The PDK used here is IHP SG13G2 with a modified .lib file: the timing, capacitance and power values were changed, while the .lef, .gds and wire RC files are unchanged. All results below are for the modified .lib, and differ from what the original PDK gives.

[src/rtl/nabp_line_reader_if.sv]
// Line-buffer read port and sample stream between the NABP line reader,
// its ping-pong line buffer bank and the processing-element array.
interface nabp_line_reader_if #(
    parameter int DATA_WIDTH  = 12,
    parameter int ADDR_WIDTH  = 8,
    parameter int ANGLE_WIDTH = 8
);
    logic                   mem_rd_en;
    logic                   mem_bank;
    logic [ADDR_WIDTH-1:0]  mem_addr;
    logic [DATA_WIDTH-1:0]  mem_rd_data;
    logic                   out_valid;
    logic                   out_ready;
    logic [DATA_WIDTH-1:0]  out_data;
    logic                   out_last;
    logic [ANGLE_WIDTH-1:0] out_angle;

    modport master (
        output mem_rd_en, mem_bank, mem_addr,
        input  mem_rd_data,
        output out_valid, out_data, out_last, out_angle,
        input  out_ready
    );

    modport slave (
        input  mem_rd_en, mem_bank, mem_addr,
        output mem_rd_data,
        input  out_valid, out_data, out_last, out_angle,
        output out_ready
    );
endinterface

[src/rtl/nabp_line_reader.sv]
// Reads one filtered projection line from the bank not being written and
// streams it through a 2-entry credit-managed FIFO to the PE array.
module nabp_line_reader #(
    parameter int DATA_WIDTH  = 12,
    parameter int LINE_LENGTH = 256,
    parameter int ADDR_WIDTH  = 8,
    parameter int ANGLE_WIDTH = 8
) (
    input  logic                   clk,
    input  logic                   reset_n,
    input  logic                   start,
    input  logic                   buff_sel,
    input  logic [ANGLE_WIDTH-1:0] angle,
    output logic                   busy,
    output logic                   done,
    nabp_line_reader_if.master     bus
);

    localparam logic [ADDR_WIDTH-1:0] LAST_ADDR = ADDR_WIDTH'(LINE_LENGTH - 1);

    typedef enum logic [1:0] {IDLE, FETCH, DRAIN, DONE} state_t;

    state_t                 state_q, state_d;
    logic [ADDR_WIDTH-1:0]  addr_q, addr_d;
    logic                   bank_q, bank_d;
    logic [ANGLE_WIDTH-1:0] angle_q, angle_d;
    logic                   inflight_q, inflight_d;
    logic                   rd_last_q, rd_last_d;
    logic [DATA_WIDTH-1:0]  fifo_data_q [2];
    logic [DATA_WIDTH-1:0]  fifo_data_d [2];
    logic                   fifo_last_q [2];
    logic                   fifo_last_d [2];
    logic                   wr_ptr_q, wr_ptr_d;
    logic                   rd_ptr_q, rd_ptr_d;
    logic [1:0]             count_q, count_d;

    logic       rd_en;
    logic       pop;
    logic       head_last;
    logic [1:0] load_after_pop;
    logic       can_issue;

    assign pop       = (count_q != 2'd0) && bus.out_ready;
    assign head_last = fifo_last_q[rd_ptr_q];
    // The slot freed by this cycle's pop is reusable: the response to a read
    // issued now is written one cycle later, so 1 sample/cycle is sustained.
    assign load_after_pop = count_q + {1'b0, inflight_q} - {1'b0, pop};
    assign can_issue      = load_after_pop < 2'd2;

    always_comb begin
        state_d     = state_q;
        addr_d      = addr_q;
        bank_d      = bank_q;
        angle_d     = angle_q;
        rd_en       = 1'b0;
        fifo_data_d = fifo_data_q;
        fifo_last_d = fifo_last_q;
        wr_ptr_d    = wr_ptr_q;
        rd_ptr_d    = rd_ptr_q;

        unique case (state_q)
            IDLE: begin
                if (start) begin
                    bank_d  = ~buff_sel;
                    angle_d = angle;
                    addr_d  = '0;
                    state_d = FETCH;
                end
            end
            FETCH: begin
                if (can_issue) begin
                    rd_en = 1'b1;
                    if (addr_q == LAST_ADDR) state_d = DRAIN;
                    else                     addr_d  = addr_q + ADDR_WIDTH'(1);
                end
            end
            DRAIN: begin
                if (pop && head_last) state_d = DONE;
            end
            DONE: state_d = IDLE;
            default: state_d = IDLE;
        endcase

        inflight_d = rd_en;
        rd_last_d  = rd_en && (addr_q == LAST_ADDR);

        if (inflight_q) begin
            fifo_data_d[wr_ptr_q] = bus.mem_rd_data;
            fifo_last_d[wr_ptr_q] = rd_last_q;
            wr_ptr_d              = ~wr_ptr_q;
        end
        if (pop) rd_ptr_d = ~rd_ptr_q;
        count_d = count_q + {1'b0, inflight_q} - {1'b0, pop};
    end

    always_ff @(posedge clk) begin
        if (!reset_n) begin
            state_q     <= IDLE;
            addr_q      <= '0;
            bank_q      <= 1'b0;
            angle_q     <= '0;
            inflight_q  <= 1'b0;
            rd_last_q   <= 1'b0;
            fifo_data_q <= '{default: '0};
            fifo_last_q <= '{default: 1'b0};
            wr_ptr_q    <= 1'b0;
            rd_ptr_q    <= 1'b0;
            count_q     <= '0;
        end else begin
            state_q     <= state_d;
            addr_q      <= addr_d;
            bank_q      <= bank_d;
            angle_q     <= angle_d;
            inflight_q  <= inflight_d;
            rd_last_q   <= rd_last_d;
            fifo_data_q <= fifo_data_d;
            fifo_last_q <= fifo_last_d;
            wr_ptr_q    <= wr_ptr_d;
            rd_ptr_q    <= rd_ptr_d;
            count_q     <= count_d;
        end
    end

    assign bus.mem_rd_en = rd_en;
    assign bus.mem_bank  = bank_q;
    assign bus.mem_addr  = addr_q;
    assign bus.out_valid = (count_q != 2'd0);
    assign bus.out_data  = fifo_data_q[rd_ptr_q];
    assign bus.out_last  = head_last;
    assign bus.out_angle = angle_q;
    assign busy          = (state_q != IDLE);
    assign done          = (state_q == DONE);

endmodule

[src/flat_wrapper.sv]
// flat-port wrapper written by rule: the top's interface ports become plain ports
module nabp_line_reader_flat 
#(
    parameter int DATA_WIDTH  = 12,
    parameter int LINE_LENGTH = 256,
    parameter int ADDR_WIDTH  = 8,
    parameter int ANGLE_WIDTH = 8
)
  (clk, reset_n, start, buff_sel, angle, busy, done, bus_mem_rd_en, bus_mem_bank, bus_mem_addr, bus_mem_rd_data, bus_out_valid, bus_out_data, bus_out_last, bus_out_angle, bus_out_ready);
  nabp_line_reader_if #(.DATA_WIDTH(DATA_WIDTH), .ADDR_WIDTH(ADDR_WIDTH), .ANGLE_WIDTH(ANGLE_WIDTH)) bus_i ();
  input  logic clk;
  input  logic reset_n;
  input  logic start;
  input  logic buff_sel;
  input  logic [ANGLE_WIDTH-1:0] angle;
  output logic busy;
  output logic done;
  output wire logic [$bits(bus_i.mem_rd_en)-1:0] bus_mem_rd_en;
  output wire logic [$bits(bus_i.mem_bank)-1:0] bus_mem_bank;
  output wire logic [$bits(bus_i.mem_addr)-1:0] bus_mem_addr;
  input wire logic [$bits(bus_i.mem_rd_data)-1:0] bus_mem_rd_data;
  output wire logic [$bits(bus_i.out_valid)-1:0] bus_out_valid;
  output wire logic [$bits(bus_i.out_data)-1:0] bus_out_data;
  output wire logic [$bits(bus_i.out_last)-1:0] bus_out_last;
  output wire logic [$bits(bus_i.out_angle)-1:0] bus_out_angle;
  input wire logic [$bits(bus_i.out_ready)-1:0] bus_out_ready;
  assign bus_mem_rd_en = bus_i.mem_rd_en;
  assign bus_mem_bank = bus_i.mem_bank;
  assign bus_mem_addr = bus_i.mem_addr;
  assign bus_i.mem_rd_data = bus_mem_rd_data;
  assign bus_out_valid = bus_i.out_valid;
  assign bus_out_data = bus_i.out_data;
  assign bus_out_last = bus_i.out_last;
  assign bus_out_angle = bus_i.out_angle;
  assign bus_i.out_ready = bus_out_ready;
  nabp_line_reader #(.DATA_WIDTH(DATA_WIDTH), .LINE_LENGTH(LINE_LENGTH), .ADDR_WIDTH(ADDR_WIDTH), .ANGLE_WIDTH(ANGLE_WIDTH)) u_core (.clk(clk), .reset_n(reset_n), .start(start), .buff_sel(buff_sel), .angle(angle), .busy(busy), .done(done), .bus(bus_i));
endmodule
[config.mk]
export PLATFORM = ihp-sg13g2
export DESIGN_NAME = nabp_line_reader_flat
export DESIGN_NICKNAME = d
export VERILOG_FILES = /design/src/rtl/nabp_line_reader_if.sv /design/src/rtl/nabp_line_reader.sv /design/src/flat_wrapper.sv
export SDC_FILE = /design/constraint.sdc
export NUM_CORES = 1
export LEC_CHECK = 0
export CAP_MARGIN = 25
export CORE_AREA = 25 25 110 130
export CTS_CLUSTER_DIAMETER = 40
export DETAILED_ROUTE_END_ITERATION = 8
export DIE_AREA = 0 0 135 155
export DONT_BUFFER_PORTS = 1
export GPL_TIMING_DRIVEN = 0
export LIB_FILES = /design/modified/sg13g2_stdcell_typ_1p20V_25C.lib
export PLACE_DENSITY = 0.73
export SLEW_MARGIN = 20
export SYNTH_ARGS = -nofsm -noshare
export SYNTH_HDL_FRONTEND = slang
export SYNTH_SLANG_ARGS = --single-unit
[constraint.sdc]
create_clock -name clk -period 0.95 [get_ports clk]
set_input_delay 0.095 -clock clk [delete_from_list [all_inputs] [get_ports clk]]
set_output_delay 0.095 -clock clk [all_outputs]
set_load 0.005 [all_outputs]
[ihp-sg13g2_excerpts/config.mk]
# Excerpt of ihp-sg13g2/config.mk
# The design's config.mk overrides what is set with ?=.
export DONT_USE_CELLS += \
sg13g2_lgcp_1 \
sg13g2_sighold \
sg13g2_slgcp_1 \
sg13g2_dfrbp_2
export CORE_MARGIN ?= 17.5
export PLACE_DENSITY ?= 0.65
export MIN_ROUTING_LAYER    ?= Metal2
export MAX_ROUTING_LAYER    ?= Metal5
[ihp-sg13g2_excerpts/tech.lef]
# Excerpt of ihp-sg13g2/lef/sg13g2_tech.lef
LAYER Metal1
  TYPE ROUTING ;
  DIRECTION HORIZONTAL ;
  PITCH 0.42 ;
  WIDTH 0.16 ;
END Metal1
LAYER Metal2
  TYPE ROUTING ;
  DIRECTION VERTICAL ;
  PITCH 0.48 ;
  WIDTH 0.20 ;
END Metal2
LAYER Metal3
  TYPE ROUTING ;
  DIRECTION HORIZONTAL ;
  PITCH 0.42 ;
  WIDTH 0.20 ;
END Metal3
LAYER Metal4
  TYPE ROUTING ;
  DIRECTION VERTICAL ;
  PITCH 0.48 ;
  WIDTH 0.20 ;
END Metal4
LAYER Metal5
  TYPE ROUTING ;
  DIRECTION HORIZONTAL ;
  PITCH 0.42 ;
  WIDTH 0.20 ;
END Metal5
# Excerpt of ihp-sg13g2/lef/sg13g2_stdcell.lef
SITE CoreSite
  CLASS CORE ;
  SIZE 0.48 BY 3.78 ;
END CoreSite
[ihp-sg13g2_excerpts/setRC.tcl]
# Excerpt of ihp-sg13g2/setRC.tcl
# Resistance in kohm and capacitance in pF, per um of wire. Final timing uses extracted values instead.
set_layer_rc -layer Metal2 -resistance 2.53519E-03 -capacitance 1.69121E-04
set_layer_rc -layer Metal3 -resistance 1.54329E-03 -capacitance 1.82832E-04
set_layer_rc -layer Metal4 -resistance 6.31424E-04 -capacitance 1.66454E-04
set_layer_rc -layer Metal5 -resistance 6.84051E-04 -capacitance 8.57431E-05
set_wire_rc -signal -resistance 2.07259E-03 -capacitance 1.73072E-04
set_wire_rc -clock -resistance 2.48603E-03 -capacitance 1.44812E-04
[ihp-sg13g2_excerpts/modified/cells.lib]
/* Modified .lib (not the original IHP SG13G2 values) */
/* Excerpt of the modified library that the flow read. It holds, for a selection of cell families,
   the type with the most instances after synthesis of run 1. Some cells of the worst setup path
   after layout of run 1 are included. Delay tables are given for some arcs of that path, cut to the
   rows and columns near its slews and loads. Of an arc's conditions, only those that set its delay
   on the path are kept. The other tables are samples, cut to their first index points. Other cells,
   attributes and tables are omitted. */
/* /design/modified/sg13g2_stdcell_typ_1p20V_25C.lib (modified) */
library (sg13g2_stdcell_typ_1p20V_25C) {
  delay_model : table_lookup;
  capacitive_load_unit (1,pf);
  leakage_power_unit : "1pW";
  time_unit : "1ns";
  voltage_unit : "1V";
  nom_voltage : 1.2;
  power_lut_template (POWER_7x7ds1) {
    variable_1 : input_transition_time;
    variable_2 : total_output_net_capacitance;
  }
  lu_table_template (TIMING_DELAY_7x7ds1) {
    variable_1 : input_net_transition;
    variable_2 : total_output_net_capacitance;
  }
  power_lut_template (passive_POWER_7x1ds1) {
    variable_1 : input_transition_time;
  }
  cell (sg13g2_a21o_1) {
    area : 12.7008;
    pin (X) {
      direction : "output";
      function : "((A1*A2)+B1)";
      timing () {
        related_pin : "A2";
        timing_sense : positive_unate;
        timing_type : combinational;
        when : "!B1";
        cell_fall (TIMING_DELAY_7x7ds1) {
          index_1 ("0.0186, 0.0966, 0.174");
          index_2 ("0.001, 0.0234");
          values ( \
            "0.0623429, 0.10232", \
            "0.0817185, 0.122104", \
            "0.0952029, 0.136442" \
          );
        }
      }
    }
    pin (A1) {
      direction : "input";
      capacitance : 0.00230994;
      rise_capacitance : 0.00230348;
      fall_capacitance : 0.00231641;
    }
    pin (A2) {
      direction : "input";
      capacitance : 0.00238624;
      rise_capacitance : 0.00242368;
      fall_capacitance : 0.00234879;
    }
    pin (B1) {
      direction : "input";
      capacitance : 0.00223689;
      rise_capacitance : 0.00229157;
      fall_capacitance : 0.00218221;
    }
  }
  cell (sg13g2_a21oi_1) {
    area : 9.072;
    cell_leakage_power : 156.833;
    pin (Y) {
      direction : "output";
      function : "!((A1*A2)+B1)";
      internal_power () {
        related_pin : "B1";
        rise_power (POWER_7x7ds1) {
          index_1 ("0.0186, 0.0966");
          index_2 ("0.001, 0.0234");
          values ( \
            "0.00200635, 0.00240666", \
            "0.00195317, 0.00218401" \
          );
        }
      }
    }
    pin (A1) {
      direction : "input";
      capacitance : 0.00256183;
      rise_capacitance : 0.00253803;
      fall_capacitance : 0.00258563;
    }
    pin (A2) {
      direction : "input";
      capacitance : 0.00259207;
      rise_capacitance : 0.00263145;
      fall_capacitance : 0.00255269;
    }
    pin (B1) {
      direction : "input";
      capacitance : 0.00244655;
      rise_capacitance : 0.00250648;
      fall_capacitance : 0.00238662;
    }
  }
  cell (sg13g2_and2_1) {
    area : 9.072;
    cell_leakage_power : 220.176;
    pin (X) {
      direction : "output";
      function : "(A*B)";
      timing () {
        related_pin : "A";
        timing_sense : positive_unate;
        timing_type : combinational;
        cell_rise (TIMING_DELAY_7x7ds1) {
          index_1 ("0.0186, 0.0966");
          index_2 ("0.001, 0.0234, 0.039");
          values ( \
            "0.0397785, 0.0810492, 0.107271", \
            "0.0590923, 0.100947, 0.127123" \
          );
        }
      }
    }
    pin (A) {
      direction : "input";
      capacitance : 0.00266969;
      rise_capacitance : 0.00267159;
      fall_capacitance : 0.00266778;
    }
    pin (B) {
      direction : "input";
      capacitance : 0.00266293;
      rise_capacitance : 0.00271897;
      fall_capacitance : 0.00260688;
    }
  }
  cell (sg13g2_buf_1) {
    area : 7.2576;
    cell_leakage_power : 199.674;
    pin (X) {
      direction : "output";
      function : "A";
    }
    pin (A) {
      direction : "input";
      capacitance : 0.00219549;
      rise_capacitance : 0.00222395;
      fall_capacitance : 0.00216703;
    }
  }
  cell (sg13g2_buf_4) {
    area : 14.5152;
    pin (X) {
      direction : "output";
      function : "A";
      timing () {
        related_pin : "A";
        timing_sense : positive_unate;
        timing_type : combinational;
        cell_fall (TIMING_DELAY_7x7ds1) {
          index_1 ("0.0186, 0.0966, 0.174");
          index_2 ("0.001, 0.0936");
          values ( \
            "0.0368423, 0.0747211", \
            "0.0589086, 0.0973824", \
            "0.0734698, 0.113174" \
          );
        }
      }
    }
    pin (A) {
      direction : "input";
      capacitance : 0.00359109;
      rise_capacitance : 0.00374342;
      fall_capacitance : 0.00343876;
    }
  }
  cell (sg13g2_dfrbpq_1) {
    area : 48.9888;
    cell_leakage_power : 1010.82;
    pin (Q) {
      direction : "output";
      function : "IQ";
      timing () {
        related_pin : "CLK";
        timing_sense : non_unate;
        timing_type : rising_edge;
        cell_rise (TIMING_DELAY_7x7ds1) {
          index_1 ("0.0186, 0.0966");
          index_2 ("0.001, 0.0234");
          values ( \
            "0.12505, 0.177245", \
            "0.155106, 0.207762" \
          );
        }
      }
    }
    pin (CLK) {
      direction : "input";
      capacitance : 0.00307434;
      rise_capacitance : 0.00329598;
      fall_capacitance : 0.00281577;
      internal_power () {
        rise_power (passive_POWER_7x1ds1) {
          index_1 ("0.0186, 0.0966, 0.174");
          values ( \
            "0.0110468, 0.0106605, 0.0106869" \
          );
        }
      }
    }
    pin (D) {
      direction : "input";
      capacitance : 0.00157578;
      rise_capacitance : 0.00156458;
      fall_capacitance : 0.00158699;
    }
    pin (RESET_B) {
      direction : "input";
      capacitance : 0.00564619;
      rise_capacitance : 0.00565721;
      fall_capacitance : 0.005637;
    }
    ff (IQ,IQN) {
      clear : "RESET_B'";
      clocked_on : "CLK";
      next_state : "D";
    }
  }
  cell (sg13g2_inv_1) {
    area : 5.4432;
    cell_leakage_power : 165.698;
    pin (Y) {
      direction : "output";
      function : "!(A)";
    }
    pin (A) {
      direction : "input";
      capacitance : 0.00312552;
      rise_capacitance : 0.00318193;
      fall_capacitance : 0.00306912;
    }
  }
  cell (sg13g2_inv_8) {
    area : 18.144;
    pin (Y) {
      direction : "output";
      function : "!(A)";
      timing () {
        related_pin : "A";
        timing_sense : negative_unate;
        timing_type : combinational;
        cell_rise (TIMING_DELAY_7x7ds1) {
          index_1 ("0.0186, 0.0966");
          index_2 ("0.001, 0.1872");
          values ( \
            "0.0106156, 0.0550081", \
            "0.0195322, 0.0825598" \
          );
        }
      }
    }
    pin (A) {
      direction : "input";
      capacitance : 0.0244713;
      rise_capacitance : 0.0249088;
      fall_capacitance : 0.0240337;
    }
  }
  cell (sg13g2_mux2_1) {
    area : 18.144;
    cell_leakage_power : 381.825;
    pin (X) {
      direction : "output";
      function : "(!S*A0)+(S*A1)";
      timing () {
        related_pin : "A1";
        timing_sense : positive_unate;
        timing_type : combinational;
        cell_fall (TIMING_DELAY_7x7ds1) {
          index_1 ("0.0186, 0.0966");
          index_2 ("0.001, 0.0234");
          values ( \
            "0.0678954, 0.120238", \
            "0.0900725, 0.143106" \
          );
        }
      }
    }
    pin (A0) {
      direction : "input";
      capacitance : 0.0035591;
      rise_capacitance : 0.00361345;
      fall_capacitance : 0.00350474;
    }
    pin (A1) {
      direction : "input";
      capacitance : 0.0036923;
      rise_capacitance : 0.00374643;
      fall_capacitance : 0.00363817;
    }
    pin (S) {
      direction : "input";
      capacitance : 0.0064644;
      rise_capacitance : 0.00652364;
      fall_capacitance : 0.00640516;
    }
  }
  cell (sg13g2_nand2_1) {
    area : 7.2576;
    cell_leakage_power : 183.615;
    pin (Y) {
      direction : "output";
      function : "!(A*B)";
      internal_power () {
        related_pin : "B";
        rise_power (POWER_7x7ds1) {
          index_1 ("0.0186, 0.0966, 0.174");
          index_2 ("0.001, 0.0234, 0.039");
          values ( \
            "0.00178388, 0.0019188, 0.00189623", \
            "0.00164437, 0.00179431, 0.00179907", \
            "0.00175076, 0.00173792, 0.00177185" \
          );
        }
      }
    }
    pin (A) {
      direction : "input";
      capacitance : 0.00363627;
      rise_capacitance : 0.00368883;
      fall_capacitance : 0.00358372;
    }
    pin (B) {
      direction : "input";
      capacitance : 0.00375243;
      rise_capacitance : 0.003901;
      fall_capacitance : 0.00360385;
    }
  }
  cell (sg13g2_nand3_1) {
    area : 9.072;
    pin (Y) {
      direction : "output";
      function : "!(A*B*C)";
      timing () {
        related_pin : "B";
        timing_sense : negative_unate;
        timing_type : combinational;
        cell_fall (TIMING_DELAY_7x7ds1) {
          index_1 ("0.0186, 0.0966");
          index_2 ("0.001, 0.0234, 0.039");
          values ( \
            "0.0335883, 0.118845, 0.177436", \
            "0.0499596, 0.140531, 0.199417" \
          );
        }
      }
    }
    pin (A) {
      direction : "input";
      capacitance : 0.00362851;
      rise_capacitance : 0.00367383;
      fall_capacitance : 0.00358319;
    }
    pin (B) {
      direction : "input";
      capacitance : 0.00379196;
      rise_capacitance : 0.00392479;
      fall_capacitance : 0.00365913;
    }
    pin (C) {
      direction : "input";
      capacitance : 0.00375375;
      rise_capacitance : 0.00390632;
      fall_capacitance : 0.00360119;
    }
  }
  cell (sg13g2_nor2_1) {
    area : 7.2576;
    cell_leakage_power : 101.996;
    pin (Y) {
      direction : "output";
      function : "!(A+B)";
      timing () {
        related_pin : "A";
        timing_sense : negative_unate;
        timing_type : combinational;
        cell_rise (TIMING_DELAY_7x7ds1) {
          index_1 ("0.0186, 0.0966");
          index_2 ("0.001, 0.0234, 0.039");
          values ( \
            "0.0226519, 0.0933752, 0.141856", \
            "0.0354297, 0.110182, 0.158825" \
          );
        }
      }
    }
    pin (A) {
      direction : "input";
      capacitance : 0.00331434;
      rise_capacitance : 0.00328328;
      fall_capacitance : 0.00334541;
    }
    pin (B) {
      direction : "input";
      capacitance : 0.00318178;
      rise_capacitance : 0.00326212;
      fall_capacitance : 0.00310142;
    }
  }
  cell (sg13g2_o21ai_1) {
    area : 9.072;
    cell_leakage_power : 244.415;
    pin (Y) {
      direction : "output";
      function : "!((A1+A2)*B1)";
      timing () {
        related_pin : "A1";
        timing_sense : negative_unate;
        timing_type : combinational;
        cell_rise (TIMING_DELAY_7x7ds1) {
          index_1 ("0.0186, 0.0966, 0.174");
          index_2 ("0.001, 0.0234");
          values ( \
            "0.0401049, 0.134176", \
            "0.057209, 0.153619", \
            "0.0683304, 0.170259" \
          );
        }
      }
    }
    pin (A1) {
      direction : "input";
      capacitance : 0.00313554;
      rise_capacitance : 0.00322169;
      fall_capacitance : 0.0030494;
    }
    pin (A2) {
      direction : "input";
      capacitance : 0.00310676;
      rise_capacitance : 0.00328061;
      fall_capacitance : 0.0029329;
    }
    pin (B1) {
      direction : "input";
      capacitance : 0.00298496;
      rise_capacitance : 0.00306865;
      fall_capacitance : 0.00290127;
    }
  }
  cell (sg13g2_or2_1) {
    area : 9.072;
    cell_leakage_power : 264.258;
    pin (X) {
      direction : "output";
      function : "(A+B)";
      timing () {
        related_pin : "A";
        timing_sense : positive_unate;
        timing_type : combinational;
        cell_rise (TIMING_DELAY_7x7ds1) {
          index_1 ("0.0186, 0.0966");
          index_2 ("0.001, 0.0234, 0.039");
          values ( \
            "0.040584, 0.0880855, 0.119357", \
            "0.0673419, 0.11522, 0.14653" \
          );
        }
      }
    }
    pin (A) {
      direction : "input";
      capacitance : 0.00316;
      rise_capacitance : 0.0031479;
      fall_capacitance : 0.00317208;
    }
    pin (B) {
      direction : "input";
      capacitance : 0.00294031;
      rise_capacitance : 0.00300667;
      fall_capacitance : 0.00287395;
    }
  }
  cell (sg13g2_tiehi) {
    area : 7.2576;
    cell_leakage_power : 146.907;
    pin (L_HI) {
      direction : "output";
      function : "1";
    }
  }
  cell (sg13g2_xor2_1) {
    area : 14.5152;
    cell_leakage_power : 375.179;
    pin (X) {
      direction : "output";
      function : "(A^B)";
      timing () {
        related_pin : "A";
        timing_sense : non_unate;
        timing_type : combinational;
        cell_rise (TIMING_DELAY_7x7ds1) {
          index_1 ("0.0186, 0.0966, 0.174");
          index_2 ("0.001, 0.0234");
          values ( \
            "0.0369975, 0.12012", \
            "0.0550239, 0.140973", \
            "0.0660555, 0.158527" \
          );
        }
      }
    }
    pin (A) {
      direction : "input";
      capacitance : 0.00482603;
      rise_capacitance : 0.00488347;
      fall_capacitance : 0.00476858;
    }
    pin (B) {
      direction : "input";
      capacitance : 0.00431391;
      rise_capacitance : 0.00438209;
      fall_capacitance : 0.00424574;
    }
  }
}
# results with the modified .lib
### Word level (Yosys, flattened, before mapping)

Cells that the tools add are included.
Widths: inputs -> output; s select.

* bits of input ports: 25
* flip-flop bits (word level): 51
* output and inout port bits: 34

* bitwise logic cells: 5
* mux-type cells: 23
* order comparisons: 4
* eq/ne operators: 9
* $add $sub $neg: 3
* reduce and logical (&&, ||, !) cells: 11

Operators with widths (count)
* $mux 12: 4
* $bwmux 24: 1
* $mux 8: 3
* $pmux 8 s2: 1
* $demux 12 s1: 1
* $add 8x1->8 const B: 1
* $eq 8x8->1 const B: 1
* $mux 2: 4
* $pmux 2 s4: 1
* $reduce_and 4->1: 2
* $mux 1: 6
* $ne 2x1->1 const B: 3
* $reduce_bool 2->1: 3
* $eq 2x2->1 const B: 2
* $ge 2x2->1 const B: 2
* $logic_and 1x1->1: 4
* $ne 2x2->1 const B: 2
* $not 1->2: 2
* $not 1->1: 3
* $add 2x1->2: 1
* $bwmux 2: 1
* $eq 2x1->1 const B: 1
* $logic_not 2->1: 1
* $lt 2x1->1 const B: 1
* other kinds (4): 4

### Depth between registers and ports, before layout

Gate-level depths: netlist of run 1.

* depth after elaboration: 7
* mapped depth: 8

### Worst setup path before layout of run 1

No wires, ideal clock.

* kind: flip-flop to flip-flop
* start: register u_core.count_q[0]
* end: register u_core.addr_q[4] (netlist: u_core.bus.mem_addr[4])
* setup time: 102 ps
* path buffers: 1
* path slack: 270 ps
* arrival time: 578 ps
* period minus slack after synthesis: 680 ps
* stages on the path, launching flop included: 8
* cells stage by stage: dfrbpq_1 -> nor2b_2 -> mux2_1 -> a21o_1 -> buf_4 -> inv_8 -> nand3_1 -> a221oi_1

* longest elaborated chain between the ends: 6
* elaborated cells between the ends (all ways): 7
* classes of those cells: add/sub (2); order compare (1); eq/ne (1); reduce/logical (3)

RTL lines
* from (decl): RTL line nabp_line_reader.sv:35 `logic [1:0] count_q, count_d;`
* from (signal assigned): RTL line nabp_line_reader.sv:120 `count_q <= count_d;`
* parallel branches: the longest is 2 deep, another holds $add 2x1->2
* $sub 2x1->2 *: RTL line nabp_line_reader.sv:47 `assign load_after_pop = count_q + {1'b0, inflight_q} - {1'b0, pop};`
* $lt 2x2->1 *: RTL line nabp_line_reader.sv:48 `assign can_issue = load_after_pop < 2'd2;`
* $ne 2x1->1 (no line) *
* $reduce_and 4->1 (no line) *
* to (signal assigned): RTL line nabp_line_reader.sv:111 `addr_q <= addr_d;`
* to (decl): RTL line nabp_line_reader.sv:24 `logic [ADDR_WIDTH-1:0] addr_q, addr_d;`

Mark *: on every way between the ends.
A chain may end at the register's enable or synchronous reset.

### Worst setup path in the final report of run 1

* start: register u_core.inflight_q
* end: register u_core.addr_q[4] (netlist: u_core.bus.mem_addr[4])

* longest elaborated chain between the ends: 5

RTL lines
* from (decl): RTL line nabp_line_reader.sv:27 `logic inflight_q, inflight_d;`
* from (signal assigned): RTL line nabp_line_reader.sv:114 `inflight_q <= inflight_d;`
* $add 2x1->2: RTL line nabp_line_reader.sv:47
* $sub 2x1->2: RTL line nabp_line_reader.sv:47
* $lt 2x2->1: RTL line nabp_line_reader.sv:48
* $ne 2x1->1 (no line)
* $reduce_and 4->1 (no line)

Every way passes these cells.

### Cells and area after synthesis of run 1, for the excerpt's cell types

Instances and area
* nand2_1: count 53, area 384.7 um^2
* dfrbpq_1: count 51, area 2498.4 um^2
* a21oi_1: count 45, area 408.2 um^2
* nor2_1: count 19, area 137.9 um^2
* nand3_1: count 17, area 154.2 um^2
* mux2_1: count 15, area 272.2 um^2
* buf_1: count 15, area 108.9 um^2
* and2_1: count 11, area 99.8 um^2
* inv_1: count 6, area 32.7 um^2
* o21ai_1: count 5, area 45.4 um^2
* a21o_1: count 4, area 50.8 um^2
* xor2_1: count 2, area 29.0 um^2
* inv_8: count 1, area 18.1 um^2
* buf_4: count 1, area 14.5 um^2
* or2_1: count 1, area 9.1 um^2
* tiehi: count 1, area 7.3 um^2
* types not in the excerpt (12): count 36, area 382.7 um^2
* all cells: count 283, area 4653.8 um^2

### Cell delays on the worst setup path of the routed design of run 1

Extracted parasitics: loads include the wires, and delays are computed at the effective capacitance, not at the whole load.

* kind: flip-flop to flip-flop
* launch clock arrival: 0.1269 ns

Arc by arc
* dfrbpq_1: pins CLK -> Q, edge in and out rise -> rise, wire delay to the input 0.0000 ns, input transition 0.0274 ns, output load 0.0102 pF, cell delay 0.1499 ns
* buf_8: pins A -> X, edge in and out rise -> rise, wire delay to the input 0.0001 ns, input transition 0.0407 ns, output load 0.0207 pF, cell delay 0.0437 ns
* buf_1: pins A -> X, edge in and out rise -> rise, wire delay to the input 0.0005 ns, input transition 0.0144 ns, output load 0.0395 pF, cell delay 0.0931 ns
* nand2_1: pins A -> Y, edge in and out rise -> fall, wire delay to the input 0.0003 ns, input transition 0.0979 ns, output load 0.0043 pF, cell delay 0.0439 ns
* mux2_1: pins A1 -> X, edge in and out fall -> fall, wire delay to the input 0.0000 ns, input transition 0.0312 ns, output load 0.0090 pF, cell delay 0.0902 ns
* a21o_1: pins A2 -> X, edge in and out fall -> fall, wire delay to the input 0.0001 ns, input transition 0.0359 ns, output load 0.0039 pF, cell delay 0.0718 ns
* buf_4: pins A -> X, edge in and out fall -> fall, wire delay to the input 0.0000 ns, input transition 0.0191 ns, output load 0.0518 pF, cell delay 0.0573 ns
* inv_8: pins A -> Y, edge in and out fall -> rise, wire delay to the input 0.0007 ns, input transition 0.0313 ns, output load 0.0261 pF, cell delay 0.0183 ns
* buf_2: pins A -> X, edge in and out rise -> rise, wire delay to the input 0.0001 ns, input transition 0.0146 ns, output load 0.0364 pF, cell delay 0.0635 ns
* nand3_1: pins B -> Y, edge in and out rise -> fall, wire delay to the input 0.0007 ns, input transition 0.0490 ns, output load 0.0037 pF, cell delay 0.0506 ns
* a221oi_1: pins A2 -> Y, edge in and out fall -> rise, wire delay to the input 0.0000 ns, input transition 0.0445 ns, output load 0.0025 pF, cell delay 0.0879 ns

* arrival time: 0.8998 ns
* data required time: 0.9766 ns
* path slack: 0.0768 ns

# results with the modified .lib
==> results of run 1 <==
cells by family after synthesis:
logic type	count (synthesis)
simple gates	129
compound gates	60
flops	51
buf+inv	24
mux	15
xor+xnor	3
other cells	1
routing by layer:
layer | GRT usage | vias to the layer above
Metal3 | 0.0842 | 46
Metal1 | - | 1101
Metal4 | 0 | 2
Metal2 | 0.179 | 949
Metal5 | 0 | -
worst register-to-register path, stage delays in order (launching register included):
cell	delay, ns
dfrbpq_1	0.15
buf_8	0.04
buf_1	0.09
nand2_1	0.04
mux2_1	0.09
a21o_1	0.07
buf_4	0.06
inv_8	0.02
buf_2	0.06
nand3_1	0.05
a221oi_1	0.09
cell usage after synthesis:
cell      count  area, um2
a21oi_1      45        408
nand2b_1     16        145
nor2_1       19        138
a221oi_1      2       29.0
nor3_1        3       27.2
nor2b_1       2       18.1
nand4_1       1       10.9
a21o_1        4       50.8
nand2_1      53        385
buf_8         1       23.6
a22oi_1       4       43.4
xor2_1        2       29.0
tiehi         1       7.26
inv_1         6       32.7
and2_1       11       99.8
nor4_1        3       32.7
and3_1        1       12.7
mux2_1       15        272
o21ai_1       5       45.4
or2_1         1       9.07
inv_8         1       18.1
buf_1        15        109
nand3_1      17        154
nand3b_1      1       12.7
buf_4         1       14.5
nor2b_2       1       12.7
dfrbpq_1     51       2500
xnor2_1       1       14.5
metrics by stage:
stage	utilization	setup slack (ns)
after floorplan	-	0.270
after global placement	0.582	0.208
after detailed placement	0.594	0.0613
after CTS	0.613	0.0427
after global routing	0.613	0.0120
final	0.613	0.0768
power groups by stage:
stage               registers (W)  logic (W)  clock network, W
floorplan                 0.00304   0.000190                 0
global placement          0.00305   0.000238                 0
finish                    0.00302   0.000261          0.000765
detailed placement        0.00305   0.000259                 0
CTS                       0.00302   0.000260          0.000794
global route              0.00302   0.000297          0.000880
layout make-up:
class / instances / area (um2)
flip-flops and latches: 51 / 2500
clock inverters: 5 / 27.2
multi-input cells: 207 / 1950
repair buffers: 15 / 111
inverters: 7 / 50.8
clock buffers: 9 / 131
fillers: 458 / 3330
plain buffers: 17 / 147
tie cells: 51 / 370
final timing paths:
check	depth (start not counted)	slack, ns	start	end
setup / recovery	10	0.08	u_core.inflight_q$_SDFF_PN0_	u_core.bus.mem_addr[4]$_SDFFE_PN0P_
hold / removal	2	0.03	angle[5]	u_core.bus.out_angle[5]$_SDFFE_PN0P_
setup reg to reg	10	0.08	u_core.inflight_q$_SDFF_PN0_	u_core.bus.mem_addr[4]$_SDFFE_PN0P_
hold reg to reg	2	0.22	u_core.fifo_data_q[8]$_SDFFE_PN0P_	u_core.fifo_data_q[8]$_SDFFE_PN0P_
sequential cells by signal, summed over array words and instances (netlist names):
| name | cells |
|---|---|
| u_core.bus.out_angle | 8 |
| u_core.wr_ptr_q | 1 |
| u_core.bus.mem_addr | 8 |
| u_core.count_q | 2 |
| u_core.state_q | 2 |
| u_core.fifo_last_q | 2 |
| u_core.bus.mem_bank | 1 |
| u_core.inflight_q | 1 |
| u_core.rd_ptr_q | 1 |
| u_core.rd_last_q | 1 |
| u_core.fifo_data_q | 24 |
timing repair:
action / in CTS / in global routing
resized for setup: 0 / 2
endpoints found under the hold margin: 0 / 0
setup endpoints to repair: 0 / 3
==> flow_summary.toml, run 1 <==
[setup_path]
cpPeakStageDelay_ns = 0.15
critPathMaxFanout = 8
path_cells = "buf_8 -> buf_1 -> nand2_1 -> mux2_1 -> a21o_1 -> buf_4 -> inv_8 -> buf_2 -> nand3_1 -> a221oi_1"
crit_family = "buffers and inverters"
critical_path.startpoint_type = "flip-flop"
critPathKind = "flip-flop to flip-flop"
arrival_ns = 0.90
cp.buffers_inverters = 5
required_ns = 0.98
cp_slowest_cell = "dfrbpq_1"
end_kind = "flip-flop"

[global_route]
grt_overflow = 0
antenna_found_initial = 0
grt_max_degree = 9
grt_pass1_vias = 2028
grt_usage = 0.0633
grt_pass1_wl_um = 14200

[floorplan]
start_util = 0.540
die_h_um = 155
fp.dieArea_um2 = 20900
tap_cells = 0
design.core.area_um2 = 8620
ios = 59
die_w_um = 135
rows = 27

[sta]
clock_skew_ns = 0.00225
worstMarginPinSlew_ns = 0.178
fin_crit_ns = 0.873
hold_viol = 0
setup_viol = 0
fin_tns_setup_ns = 0
rsz0062_at_grt = "no"
drv_fanout = 0
fmax_mhz = 1150
slew_viol_final = 0
relSlewSlack = 0.929
hold_ws_ns = 0.0316
period_share = 0.919

[logic_synthesis]
synth_comb_area_leader = "simple AND/OR/NAND/NOR gates"
yosysUniqueCellTypes = 28
syn-cell-area_um2 = 4650
synth-xor-area-share = 0.00936
ys_warn_count = 1
synth-seq-cells = 51
yosys.area_share.simple = 0.227
synth_seq_area_share = 0.537
yosys-mux-area-fraction = 0.0585
synth_compound_area_frac = 0.124
synth_cells = 283
avgSynthCellArea_um2 = 16.4

[flow_run]
maxCapViolCount = 0

[pwr]
p_sw_frac = 0.171
clkPwrFrac = 0.189
powerDensity_nw_per_um2 = 765
leakage_nw = 536
irDropWorstVdd_mv = 6.23
pwr-share-comb = 0.065
switchingPower_w = 0.000692
p_seq_frac = 0.746
total_power_w = 0.00405
internal_power_w = 0.00336

[clock_network]
cts_setup_buffers = 0
clk-insertion-delay-late_ns = 0.13
clockRootBuffer = "buf_4"
cts_buffers = 9
htreeDepth = 3
clk_pin_slew_worst_paths_ns = 0.03
cts_buffer_depth = 2
cts_sinks = 51
cts_tree = "built"
postCtsHoldBufs = 0

[detailed_routing]
metal2_length_um = 5510
drtAntennaViolNets = 0
dr.pass1.iters = 4
viasPerCell = 5.80
wl_per_cell_um = 25.8
top_layer_used = "Metal5"
wl_metal3_um = 3540
wl_um = 9320
vias = 2098
wl_metal4_um = 269
drt-initial-drc-count = 118
route.detailed.drc = 0

[finish]
design_area_um2 = 5290
diodes = 0
drive_above_1_share = 0.0414
fin_cells = 362
nets = 384
layout.cells.most_common = "nand2_1"
area_growth_pct = 13.6
layout_common_cells = "53 x nand2_1, 51 x dfrbpq_1, 51 x tiehi, 45 x a21oi_1, 29 x buf_1"

[min_path]
min_path_type = "input pin to flip-flop"

[placed_design]
placed_area_um2 = 5130
gp_congestion = 0.514
port_buffers = 0
dp.cells = 348
hpwl_um = 7580

[outcome]
status = "complete, no violations"
(Power assumes the default switching activity.)
==> inputs of run 2 (changes only) <==
--- a/config.mk
+++ b/config.mk
@@ -14,6 +14,7 @@
 export GPL_TIMING_DRIVEN = 0
 export LIB_FILES = /design/modified/sg13g2_stdcell_typ_1p20V_25C.lib
 export PLACE_DENSITY = 0.73
+export REMOVE_ABC_BUFFERS = 1
 export SLEW_MARGIN = 20
 export SYNTH_ARGS = -nofsm -noshare
 export SYNTH_HDL_FRONTEND = slang
# results with the modified .lib
==> flow_summary.toml, run 2 (synthesis results as in run 1) <==
[detailed_routing]
wl_per_cell_um = 25.0
wl_um = 8910
vias = 2036
route.detailed.drc = 0
viasPerCell = 5.72
drt-initial-drc-count = 145
drtAntennaViolNets = 0
dr.pass1.iters = 4

[placed_design]
port_buffers = 0
placed_area_um2 = 5070
hpwl_um = 7010
gp_congestion = 0.513

[clock_network]
cts_setup_buffers = 0
clockRootBuffer = "buf_4"
cts_sinks = 51
cts_tree = "built"
clk_pin_slew_worst_paths_ns = 0.03
clk-insertion-delay-late_ns = 0.13
cts_buffer_depth = 2
cts_resized = 3
cts_buffers = 9
htreeDepth = 3
postCtsHoldBufs = 0

[finish]
drive_above_1_share = 0.0421
design_area_um2 = 5230
diodes = 0
layout_common_cells = "53 x nand2_1, 51 x tiehi, 50 x dfrbpq_1, 45 x a21oi_1, 24 x buf_1"
postLayoutCoreUtil = 0.606
largest_reg_flops = 24
nets = 378
area_growth_pct = 12.4
layout.cells.most_common = "nand2_1"
largest-register = "u_core.fifo_data_q"

[sta]
fmax_mhz = 1180
hold_viol = 0
fin_tns_setup_ns = 0
worstMarginPinSlew_ns = 0.181
relSlewSlack = 0.928
drv_fanout = 0
period_share = 0.892
setup_viol = 0
rsz0062_at_grt = "no"
slew_viol_final = 0
clock_skew_ns = 0.00230
fin_crit_ns = 0.847

[outcome]
status = "complete, no violations"

[global_route]
grt_max_degree = 9
antenna_found_initial = 0
grt_usage = 0.0612
grt_pass1_vias = 2021
grt_pass1_wl_um = 14000
grt_overflow = 0

[setup_path]
cpPeakStageDelay_ns = 0.18
arrival_ns = 0.87
path_cells = "buf_4 -> nand2_1 -> mux2_1 -> a21o_2 -> inv_8 -> buf_2 -> nand3_1 -> a221oi_1"
cp_slowest_cell = "dfrbpq_2"
critPathKind = "flip-flop to flip-flop"
critical_path.startpoint_type = "flip-flop"
end_kind = "flip-flop"
required_ns = 0.98
critPathMaxFanout = 8

[pwr]
leakage_nw = 537
powerDensity_nw_per_um2 = 773
total_power_w = 0.00404
irDropWorstVdd_mv = 5.41

[floorplan]
ios = 59
design.core.area_um2 = 8620
rows = 27
die_w_um = 135
start_util = 0.540
fp.dieArea_um2 = 20900
tap_cells = 0
die_h_um = 155

[flow_run]
maxCapViolCount = 0

[min_path]
min_path_type = "input pin to flip-flop"
## run 2: path summary, 6_finish.rpt
check,startpoint,endpoint,slack (ns),cells past startpoint
setup reg to reg,u_core.inflight_q$_SDFF_PN0_,u_core.bus.mem_addr[4]$_SDFFE_PN0P_,0.10,8
hold reg to reg,u_core.rd_last_q$_SDFF_PN0_,u_core.fifo_last_q[1]$_SDFFE_PN0P_,0.22,2
hold / removal,bus_mem_rd_data[2],u_core.fifo_data_q[14]$_SDFFE_PN0P_,0.03,2
setup / recovery,u_core.inflight_q$_SDFF_PN0_,u_core.bus.mem_addr[4]$_SDFFE_PN0P_,0.10,8
## run 2: metal layers
| layer | track usage | share of wire | wire [um] | vias up |
|---|---|---|---|---|
| Metal3 | 0.0892 | 0.42 | 3730 | 43 |
| Metal5 | 0 | 0 | 0 | - |
| Metal2 | 0.164 | 0.56 | 4990 | 907 |
| Metal4 | 0 | 0.022 | 193 | 0 |
| Metal1 | - | - | - | 1086 |
## run 2: where the power goes
| part | internal [W] | switching, W |
|---|---|---|
| clock | 0.000277 | 0.000498 |
| combinational | 0.0000837 | 0.000162 |
| sequential | 0.00299 | 0.0000339 |
## run 2: metrics by stage
stage | hold slack, ns | setup slack (ns) | instances
floorplan | 0.163 | 0.0964 | 316
global placement | 0.165 | -0.178 | 316
detailed placement | 0.166 | -0.0519 | 343
CTS | 0.0278 | 0.0344 | 357
global route | 0.0175 | 0.0336 | 356
finish | 0.0324 | 0.103 | 356
## run 2: final cells by class
cell class / instances / area (um2)
Clock buffer: 9 / 131
Clock inverter: 5 / 27.2
Fill cell: 478 / 3390
Inverter: 7 / 50.8
Multi-Input combinational cell: 207 / 1950
Sequential cell: 51 / 2500
Tie cell: 51 / 370
Timing Repair Buffer: 26 / 198
## run 2: worst max-delay path: cells and delay by family (launching register included)
kind                   cells  cell delay [ns]
AOI/OAI and AO/OA          2             0.22
buffers and inverters      3             0.17
DFF                        1             0.18
muxes                      1             0.09
and+or+nand+nor            2             0.09
==> inputs of run 3 (changes only) <==
--- a/config.mk
+++ b/config.mk
@@ -5,15 +5,17 @@
 export SDC_FILE = /design/constraint.sdc
 export NUM_CORES = 1
 export LEC_CHECK = 0
+export ABC_AREA = 1
 export CAP_MARGIN = 25
-export CORE_AREA = 25 25 110 130
+export CORE_AREA = 25 25 111 131
 export CTS_CLUSTER_DIAMETER = 40
 export DETAILED_ROUTE_END_ITERATION = 8
-export DIE_AREA = 0 0 135 155
+export DIE_AREA = 0 0 136 156
 export DONT_BUFFER_PORTS = 1
+export GPL_ROUTABILITY_DRIVEN = 0
 export GPL_TIMING_DRIVEN = 0
 export LIB_FILES = /design/modified/sg13g2_stdcell_typ_1p20V_25C.lib
-export PLACE_DENSITY = 0.73
+export PLACE_DENSITY = 0.72
 export REMOVE_ABC_BUFFERS = 1
 export SLEW_MARGIN = 20
 export SYNTH_ARGS = -nofsm -noshare
# results with the modified .lib
==> flow_summary.toml, run 3 <==
[outcome]
status = "complete, no violations"

[sta]
worstMarginPinSlew_ns = 0.155
drv_fanout = 0
setup_viol = 0
fmax_mhz = 1180
period_share = 0.890
relSlewSlack = 0.938
fin_tns_setup_ns = 0
hold_viol = 0
fin_crit_ns = 0.845
rsz0062_at_grt = "no"
finalWorstSetupSlack_ns = 0.105
clock_skew_ns = 0.00149
slew_viol_final = 0

[logic_synthesis]
synth_top_flop_cell = "dfrbpq_1"
synth_comb_area_leader = "simple AND/OR/NAND/NOR gates"
synth-xor-area-share = 0.00309
synth_compound_area_frac = 0.156
synth_area_leaders = "dfrbpq_1 53%, a21oi_1 8.1%, o21ai_1 7.5%, mux2_1 5.0%, nor3_2 4.9%"
avgSynthCellArea_um2 = 16.3
ys_warn_count = 1
synth_cells = 289
yosys.area.top_type = "dfrbpq_1"
synth_top_area_share = 0.531
yosys-mux-area-fraction = 0.0501
yosys.area_share.simple = 0.182
synth-seq-cells = 51
synth.most_common_cell = "dfrbpq_1"
yosysUniqueCellTypes = 22
syn-cell-area_um2 = 4700
yosys-top-cells-count = "51 x dfrbpq_1, 42 x a21oi_1, 39 x o21ai_1"
synth_seq_area_share = 0.531

[pwr]
p_seq_frac = 0.624
pwr-share-comb = 0.249
leakage_nw = 567
clkPwrFrac = 0.127
switchingPower_w = 0.00168
internal_power_w = 0.00436
powerDensity_nw_per_um2 = 1150
irDropWorstVdd_mv = 6.20
p_sw_frac = 0.278

[global_route]
grt_max_degree = 41
grt_overflow = 0
grt_usage = 0.0570
antenna_found_initial = 0
grt_pass1_vias = 2085
grt_pass1_wl_um = 13200

[floorplan]
rows = 27
die_w_um = 136
fp.dieArea_um2 = 21200
start_util = 0.540
design.core.area_um2 = 8720
ios = 59
die_h_um = 156
tap_cells = 0

[setup_path]
cp.buffers_inverters = 3
cp_slowest_cell = "dfrbpq_1"
critPathKind = "flip-flop to flip-flop"
arrival_ns = 0.88
crit_family = "simple AND/OR/NAND/NOR gates"
required_ns = 0.99
critical_path.startpoint_type = "flip-flop"
cpPeakStageDelay_ns = 0.20
critPathMaxFanout = 8
end_kind = "flip-flop"
path_cells = "inv_2 -> nor2_2 -> inv_1 -> nor3_2 -> nor2b_2 -> buf_1 -> nor2_2 -> nor2_1 -> nor3_2"

[finish]
n_fill_cell = 455
nets = 379
largest-register = "u_core.fifo_data_q"
area_growth_pct = 11.2
diodes = 0
postLayoutCoreUtil = 0.600
layout_common_cells = "51 x tiehi, 50 x dfrbpq_1, 43 x inv_1, 42 x a21oi_1, 39 x o21ai_1"
design_area_um2 = 5230
drive_above_1_share = 0.106
multi_input_comb_area_um2 = 1840
regArea_um2 = 2500
largest_reg_flops = 24
layout.cells.most_common = "tiehi"

[detailed_routing]
drt-initial-drc-count = 114
metal2_length_um = 4610
viasPerCell = 5.53
wl_per_cell_um = 23.4
route.detailed.drc = 0
drtAntennaViolNets = 0
dr.pass1.iters = 4
wl_um = 8340
vias = 1975
wl_metal4_um = 76
wl_metal3_um = 3650

[clock_network]
cts_sinks = 51
htreeDepth = 3
cts_buffers = 9
cts_tree = "built"
clk_pin_slew_worst_paths_ns = 0.03
clockRootBuffer = "buf_4"
cts_buffer_depth = 2
clk-insertion-delay-late_ns = 0.13

[placed_design]
port_buffers = 0
dpl_worst_slack_ns = 0.0519
placed_area_um2 = 5050
hpwl_um = 6430

[min_path]
min_path_type = "input pin to flip-flop"

[flow_run]
maxCapViolCount = 0
## run 3: cell count changes in the layout (fill, tap and decap cells not counted), sizes merged, moves of 10 or more
cell,before,now
nand2,53,9
inv,12,45
o21ai,5,39
and2,11,1
nand2b,16,0
nor3,3,26
nand3,17,4
nor2,19,38
## run 3: per-layer routing
metal / GRT usage / vias up / share of wire
Metal4: 0 / 0 / 0.0091
Metal1: - / 1084 / -
Metal2: 0.145 / 870 / 0.55
Metal5: 0 / - / 0
Metal3: 0.0894 / 21 / 0.44
## run 3: area by class of cell
cell class,instances,area share
clock buffer,9,0.0250
timing repair buffer,18,0.0270
clock inverter,5,0.00520
sequential,51,0.478
inverter,40,0.0423
tie,51,0.0707
multi-input combinational,183,0.352
## run 3: cells by family after synthesis
family | Yosys count
flip-flops | 51
XOR/XNOR | 1
other | 1
buffers and inverters | 54
multiplexers | 13
AND/OR/NAND/NOR | 88
AO/OA/AOI/OAI | 81
## run 3: through the flow
stage                     instances  hold WS, ns  power [W]
after floorplan                 325        0.144    0.00488
after global placement          325        0.145    0.00518
after detailed placement        342        0.152    0.00530
after CTS                       356       0.0115    0.00608
after global routing            357       0.0138    0.00640
final                           357       0.0229    0.00604
## run 3: worst paths after layout
kind                                          end                      startpoint  slack, ns  cells after the start
min          u_core.bus.out_angle[3]$_SDFFE_PN0P_                         reset_n       0.02                      2
max           u_core.bus.mem_addr[1]$_SDFFE_PN0P_  u_core.state_q[0]$_SDFFE_PN0P_       0.10                      9
min reg2reg    u_core.fifo_last_q[1]$_SDFFE_PN0P_     u_core.rd_last_q$_SDFF_PN0_       0.22                      2
max reg2reg   u_core.bus.mem_addr[1]$_SDFFE_PN0P_  u_core.state_q[0]$_SDFFE_PN0P_       0.10                      9
## run 3: worst register-to-register path, stage delays in order (launching register included)
cell and delay (ns):
dfrbpq_1 0.20, inv_2 0.05, nor2_2 0.06, inv_1 0.09, nor3_2 0.10, nor2b_2 0.03, buf_1 0.10, nor2_2 0.07
nor2_1 0.03, nor3_2 0.03
## run 3: power groups by stage
stage               Clock [W]  Combinational, W  Sequential, W
floorplan                   0           0.00112        0.00376
global placement            0           0.00133        0.00385
detailed placement          0           0.00149        0.00381
CTS                  0.000799           0.00150        0.00378
global route         0.000885           0.00170        0.00382
finish               0.000769           0.00150        0.00377
## run 3: what timing repair did
| item | 4_1_cts | 5_1_grt |
|---|---|---|
| resized for setup | 0 | 2 |
| setup buffers | 0 | 0 |
| hold buffers | 0 | 1 |
| endpoints found under the setup margin | 0 | 5 |
| endpoints found under the hold margin | 0 | 1 |
